$ cat src/rtl/arm_multicycle_ctrl.sv
// -----------------------------------------------------------------------------
// arm_multicycle_ctrl
//   Multi-cycle control sequencer for a LEGv8 datapath. Each instruction walks
//   FETCH -> DECODE -> EXEC -> (MEM) -> (WB). Every step takes one clock.
//   FETCH and MEM stretch until the matching memory reports ready.
//
// Optional feature macro: ARM_PERF_CNT_EN
//   When defined, adds the cycle_cnt and instr_cnt performance counters.
//
// Ports
//   clk, reset_n       rising-edge clock, asynchronous active-low reset
//   opcode[10:0]       IR[31:21]; decoded in DECODE
//   alu_zero           ALU zero flag, used by CBZ in EXEC
//   imem_ready         instruction memory done (IR data valid this cycle)
//   dmem_ready         data memory done (load data valid / store committed)
//   imem_req, dmem_req memory requests (never high together)
//   ir_write           load IR from imem
//   pc_write, pc_src   PC update strobe; pc_src 0 = PC+4, 1 = branch target
//   control_*          datapath controls (aluop, alusrc, memRead, memwrite,
//                      regwrite, mem2reg)
//   mdr_write          latch load data
//   illegal            sticky undefined-opcode flag (TRAP)
//   busy               high in every state except BOOT and TRAP
//   cycle_cnt, instr_cnt  (ARM_PERF_CNT_EN only) busy cycles / retired instrs
// -----------------------------------------------------------------------------
module arm_multicycle_ctrl (
  input  logic        clk,
  input  logic        reset_n,
  input  logic [10:0] opcode,
  input  logic        alu_zero,
  input  logic        imem_ready,
  input  logic        dmem_ready,
  output logic        imem_req,
  output logic        dmem_req,
  output logic        ir_write,
  output logic        pc_write,
  output logic        pc_src,
  output logic [1:0]  control_aluop,
  output logic        control_alusrc,
  output logic        control_memRead,
  output logic        control_memwrite,
  output logic        control_regwrite,
  output logic        control_mem2reg,
  output logic        mdr_write,
  output logic        illegal,
  output logic        busy
`ifdef ARM_PERF_CNT_EN
  ,
  output logic [31:0] cycle_cnt,
  output logic [31:0] instr_cnt
`endif
);

  typedef enum logic [2:0] {
    S_BOOT, S_FETCH, S_DECODE, S_EXEC, S_MEM, S_WB, S_TRAP
  } state_t;

  typedef enum logic [2:0] {
    C_B, C_CBZ, C_LDUR, C_STUR, C_ADD, C_SUB, C_AND, C_ORR
  } class_t;

  state_t r_state;
  class_t r_class;
  class_t w_class;
  logic   w_legal;

  // Opcode classification. B and CBZ carry immediate bits in their low
  // opcode field, so they match on a prefix only.
  always_comb begin
    w_legal = 1'b1;
    w_class = C_ADD;
    if (opcode[10:5] == 6'b000101) begin
      w_class = C_B;
    end else if (opcode[10:3] == 8'b10110100) begin
      w_class = C_CBZ;
    end else begin
      case (opcode)
        11'b11111000010: w_class = C_LDUR;
        11'b11111000000: w_class = C_STUR;
        11'b10001011000: w_class = C_ADD;
        11'b11001011000: w_class = C_SUB;
        11'b10001010000: w_class = C_AND;
        11'b10101010000: w_class = C_ORR;
        default:         w_legal = 1'b0;
      endcase
    end
  end

  // Sequencer state and latched instruction class.
  always_ff @(posedge clk or negedge reset_n) begin
    if (!reset_n) begin
      r_state <= S_BOOT;
      r_class <= C_ADD;
    end else begin
      case (r_state)
        S_BOOT:   r_state <= S_FETCH;
        S_FETCH:  if (imem_ready) r_state <= S_DECODE;
        S_DECODE: begin
          if (w_legal) begin
            r_class <= w_class;
            r_state <= S_EXEC;
          end else begin
            r_state <= S_TRAP;
          end
        end
        S_EXEC: begin
          case (r_class)
            C_B, C_CBZ:     r_state <= S_FETCH;
            C_LDUR, C_STUR: r_state <= S_MEM;
            default:        r_state <= S_WB;
          endcase
        end
        S_MEM: begin
          if (dmem_ready) r_state <= (r_class == C_LDUR) ? S_WB : S_FETCH;
        end
        S_WB:    r_state <= S_FETCH;
        S_TRAP:  r_state <= S_TRAP;
        default: r_state <= S_BOOT;
      endcase
    end
  end

  // Outputs decode from the registered state and class. The ready-cycle
  // strobes (ir_write, mdr_write, STUR pc_write) and the CBZ pc_src are
  // qualified by the live handshake/flag inputs so that a zero-wait memory
  // completes in the first cycle of its step. Because the state register
  // resets asynchronously, all requests drop the moment reset_n falls.
  always_comb begin
    imem_req         = 1'b0;
    dmem_req         = 1'b0;
    ir_write         = 1'b0;
    pc_write         = 1'b0;
    pc_src           = 1'b0;
    control_aluop    = 2'b00;
    control_alusrc   = 1'b0;
    control_memRead  = 1'b0;
    control_memwrite = 1'b0;
    control_regwrite = 1'b0;
    control_mem2reg  = 1'b0;
    mdr_write        = 1'b0;
    illegal          = 1'b0;
    busy             = 1'b0;
    case (r_state)
      S_FETCH: begin
        busy     = 1'b1;
        imem_req = 1'b1;
        ir_write = imem_ready;
      end
      S_DECODE: busy = 1'b1;
      S_EXEC: begin
        busy = 1'b1;
        case (r_class)
          C_B: begin
            control_aluop = 2'b01;
            pc_write      = 1'b1;
            pc_src        = 1'b1;
          end
          C_CBZ: begin
            control_aluop = 2'b01;
            pc_write      = 1'b1;
            pc_src        = alu_zero;
          end
          C_LDUR, C_STUR: begin
            control_aluop  = 2'b00;
            control_alusrc = 1'b1;
          end
          default: control_aluop = 2'b10;
        endcase
      end
      S_MEM: begin
        // Address operands stay selected for the whole wait.
        busy             = 1'b1;
        dmem_req         = 1'b1;
        control_alusrc   = 1'b1;
        control_memRead  = (r_class == C_LDUR);
        control_memwrite = (r_class == C_STUR);
        mdr_write        = dmem_ready && (r_class == C_LDUR);
        pc_write         = dmem_ready && (r_class == C_STUR);
      end
      S_WB: begin
        busy             = 1'b1;
        control_regwrite = 1'b1;
        control_mem2reg  = (r_class == C_LDUR);
        pc_write         = 1'b1;
      end
      S_TRAP:  illegal = 1'b1;
      default: ;
    endcase
  end

`ifdef ARM_PERF_CNT_EN
  logic [31:0] r_cycle_cnt;
  logic [31:0] r_instr_cnt;

  // busy and pc_write are both 0 in TRAP, so the counters freeze there.
  always_ff @(posedge clk or negedge reset_n) begin
    if (!reset_n) begin
      r_cycle_cnt <= 32'd0;
      r_instr_cnt <= 32'd0;
    end else begin
      if (busy)     r_cycle_cnt <= r_cycle_cnt + 32'd1;
      if (pc_write) r_instr_cnt <= r_instr_cnt + 32'd1;
    end
  end

  assign cycle_cnt = r_cycle_cnt;
  assign instr_cnt = r_instr_cnt;
`endif

endmodule

$ cat config.mk
export PLATFORM = asap7
export DESIGN_NAME = arm_multicycle_ctrl
export DESIGN_NICKNAME = d
export VERILOG_FILES = /design/src/rtl/arm_multicycle_ctrl.sv
export SDC_FILE = /design/constraint.sdc
export NUM_CORES = 1
export LEC_CHECK = 0
export ABC_AREA = 1
export BUFFER_PORTS_ARGS = -buffer_cell BUFx2_ASAP7_75t_R
export CORE_MARGIN = 1.5
export CORE_UTILIZATION = 46
export CORNER = BC
export DETAILED_ROUTE_END_ITERATION = 8
export PLACE_DENSITY = 0.72
export SLEW_MARGIN = 20
export SYNTH_ARGS = -nofsm -noshare
export SYNTH_HDL_FRONTEND = slang
export SYNTH_SLANG_ARGS = --single-unit
$ cat constraint.sdc
# times in ps, capacitances in fF
create_clock -name clk -period 460 [get_ports clk]
set_clock_uncertainty 20 [all_clocks]
set_input_delay 92 -clock clk [delete_from_list [all_inputs] [get_ports clk]]
set_output_delay 92 -clock clk [all_outputs]
set_load 10 [all_outputs]
==> summary.md <==
| Metric | Value |
|---|---|
| Sequential share of power | between 10% and 20% |
| Crit path max-delay cell type | DFFASRHQNx1 |
| RSZ-0062 raised after global routing | no |
| Fin. max-slew vios | 0 |
| Post-synthesis instance total | 139 |
| Num CTS Buffers | 3 |
| VDD IR max | between 6000 and 7000 uV |
| Fin util | 60.0% |
| CTS Sinks | 6 |
| Share of cells above drive strength 1 | 29.9% |
| Worst EP arrival | 197 ps |
| Total GRT Usage | 4.77% |
| Routed WL | about 300 um |
| Switching pwr | 0.000118 W |
| CP max stage delay | approximately 60 ps |
| CP Depth | 5 |
| First-pass GRT wire length | 499 um |
| DR WL/cell | roughly 1.4 um |
| Min-delay src | r_class[1]$_DFFE_PN0P_ |
| Reg clk slew, reported paths | just over 9 ps |
| Vias per Instance | 5.48 |
| Hold Path Stages | 3 |
| Initial core utilization | 49.3% |
| Minimum clock period | 309 ps |
| Worst setup margin | around 150 ps |
| Status | complete, no violations |
| R2R Setup Slk | 250 ps |
| Setup_tns | 0 ps |
| Final period util | 67.1% |
| LEAKAGE | 10.3 nW |
| Cell Area, Synth | 15.1 um2 |
| CP bufs+invs | 2 |
| Hold Crit Endpoint | r_class[1]$_DFFE_PN0P_ |
| Achievable Freq | 3.24 GHz |
| Commonest non-fill, non-tap cell in the layout | BUFx2 |
| I/O Buffers | 30 |
| Crit-path cells | INVx1, NOR2x1, AND3x1, AO221x1, BUFx2 |
| IO Count | 31 |
| Final ANT Viol Nets | 0 |
| Synth warn | 1 |
| P&R area growth vs syn | 21.8% |
| Max Root-Sink Buffers | 2 |
| Class of the worst hold path | flip-flop to flip-flop |
| Internal power | 0.0000805 W |
| Classification of the worst setup path | flip-flop to output port |
| Post-synthesis sequential area ratio | 15.1% |
| Worst skew pair latency | roughly 26 ps |
| Post-DP HPWL | 270 um |
| Initial DRC count | 11 |
| Comb power frac | 74.7% |
| CTS resizes | 0 |
| Avg Inst Size Synth | 0.109 um2 |
| Final setup fails | 0 |
| Final Hold Viols | 0 |
| CP Capture Type | output port |
| R2r startpoint | r_state[0]$_DFFE_PN0P_ |
| ANT cells | 0 |
| Commonest non-fill, non-tap cells in the layout | BUFx2, NOR2x1, NAND2x1 |
| CTS root buffer | BUFx2 |
| Fill cells | 192 |
| DR vias | about 1200 |
| Actual slew at the worst max-slew pin | 55.2 ps |
| DRC viols | 0 |
| Die H | roughly 8.7 um |
| CTS tree | built |
| R2R depth | 7 |
| Worst Path Max Fanout | 7 |
| Chip Width | 8.73 um |
| Max Cap Violations | 0 |
| Pre-CTS setup slack | 181 ps |
| Postcts setup bufs | 0 |
| Nets | roughly 190 |
| H-tree depth | 1 |
| Core box area | between 30 and 40 um2 |
| Die Area | 76.2 um2 |
| DRT Pass-1 Iters | 2 |
| Switching Fraction | 59.5% |
| CP required | 348 ps |
| CP top delay family | flip-flops |
| Rows | 20 |
| Yosys cell types | 25 |
| Slew margin rel. | 82.7% |
| Vias in the first global route | 1114 |
| Pin count of the biggest net entering global routing | 8 |
| Seq cells post-synth | 6 |
| Power per cell area | approximately 11000 nW/um2 |
| Worst setup SP type | flip-flop |
| Cts hold-fix bufs | 0 |
| Routability Congestion | 0.483 |
| Clock share of power | 7.7% |
| FF-to-FF End | r_state[2]$_DFFE_PN0P_ |
| Congestion Overflow GR | 0 |
-- metal layers --
metal	track usage [%]	routed length [um]	vias to the layer above	part of all wire, %
M7	0	0	-	0
M6	0	0	0	0
M4	2.01	31	10	10
M3	8.59	132	73	44
M2	11.9	130	590	44
M1	-	-	499	-
M5	0.698	3	0	1.0
-- worst max-delay path by stage --
stage                           start        to
2_1_floorplan  r_state[1]$_DFFE_PN0P_  pc_write
3_3_place_gp   r_state[2]$_DFFE_PN0P_  pc_write
3_5_place_dp   r_state[2]$_DFFE_PN0P_  pc_write
4_1_cts        r_state[2]$_DFFE_PN0P_  pc_write
5_1_grt        r_state[2]$_DFFE_PN0P_  pc_write
6_report       r_state[2]$_DFFE_PN0P_  pc_write
-- power by group through the flow --
stage	Combinational, W	Sequential, W	Clock (W)
after detailed placement	0.000149	0.0000352	0
final	0.000149	0.0000350	0.0000154
after floorplan	0.000128	0.0000313	0
after global placement	0.000148	0.0000347	0
after CTS	0.000149	0.0000349	0.0000156
after global routing	0.000153	0.0000354	0.0000165
-- kinds of logic (layout without fill, tap and decap cells) --
| group | count (synthesis) | count (layout) | synth area share (%) |
|---|---|---|---|
| other cells | 1 | 6 | 0.290 |
| compound gates | 15 | 15 | 10.6 |
| buf+inv | 29 | 59 | 12.1 |
| flops | 6 | 6 | 15.1 |
| simple gates | 88 | 88 | 61.9 |
-- stage by stage --
step,instance area [um2],power (W),cells,hold WS (ps)
global placement,18.2,0.000182,211,35.6
global route,18.4,0.000205,214,38.3
finish,18.4,0.000199,214,37.1
floorplan,15.3,0.000159,144,33.2
detailed placement,18.2,0.000184,211,36.6
CTS,18.4,0.000199,214,37.0
-- state kept, by name, indices dropped and copies added, names as in the netlist --
name,flops
r_class,3
r_state,3
-- synthesized netlist by cell type, drive strengths merged --
library cell / instances / area share [%]
OAI21: 3 / 2.3
AO221: 1 / 0.97
OR3: 1 / 0.58
AND3: 12 / 7.7
NOR2: 28 / 17
TIEHI: 1 / 0.29
NAND2: 26 / 16
OR4: 1 / 0.68
NAND3: 10 / 11
NOR3: 6 / 6.4
BUF: 3 / 3.3
DFFASRHQN: 6 / 15
AND2: 4 / 2.3
OA21: 2 / 1.4
INV: 26 / 8.8
AOI21: 4 / 3.1
AO21: 5 / 2.9
-- worst min-delay path, cell delays in order (launching register included) --
cell         delay, ps
DFFASRHQNx1         43
INVx1                8
NAND2x1             10
NAND2x1              7
-- area by class of cell --
cell class	instances	area, um2	area share, %
tie	6	0.262	1.43
timing repair buffer	30	2.19	11.9
clock buffer	3	0.219	1.19
inverter	26	1.33	7.22
sequential	6	2.27	12.4
tap	40	1.17	6.34
multi-input combinational	103	10.9	59.6
Note: power is estimated with default switching activity, not from simulation.
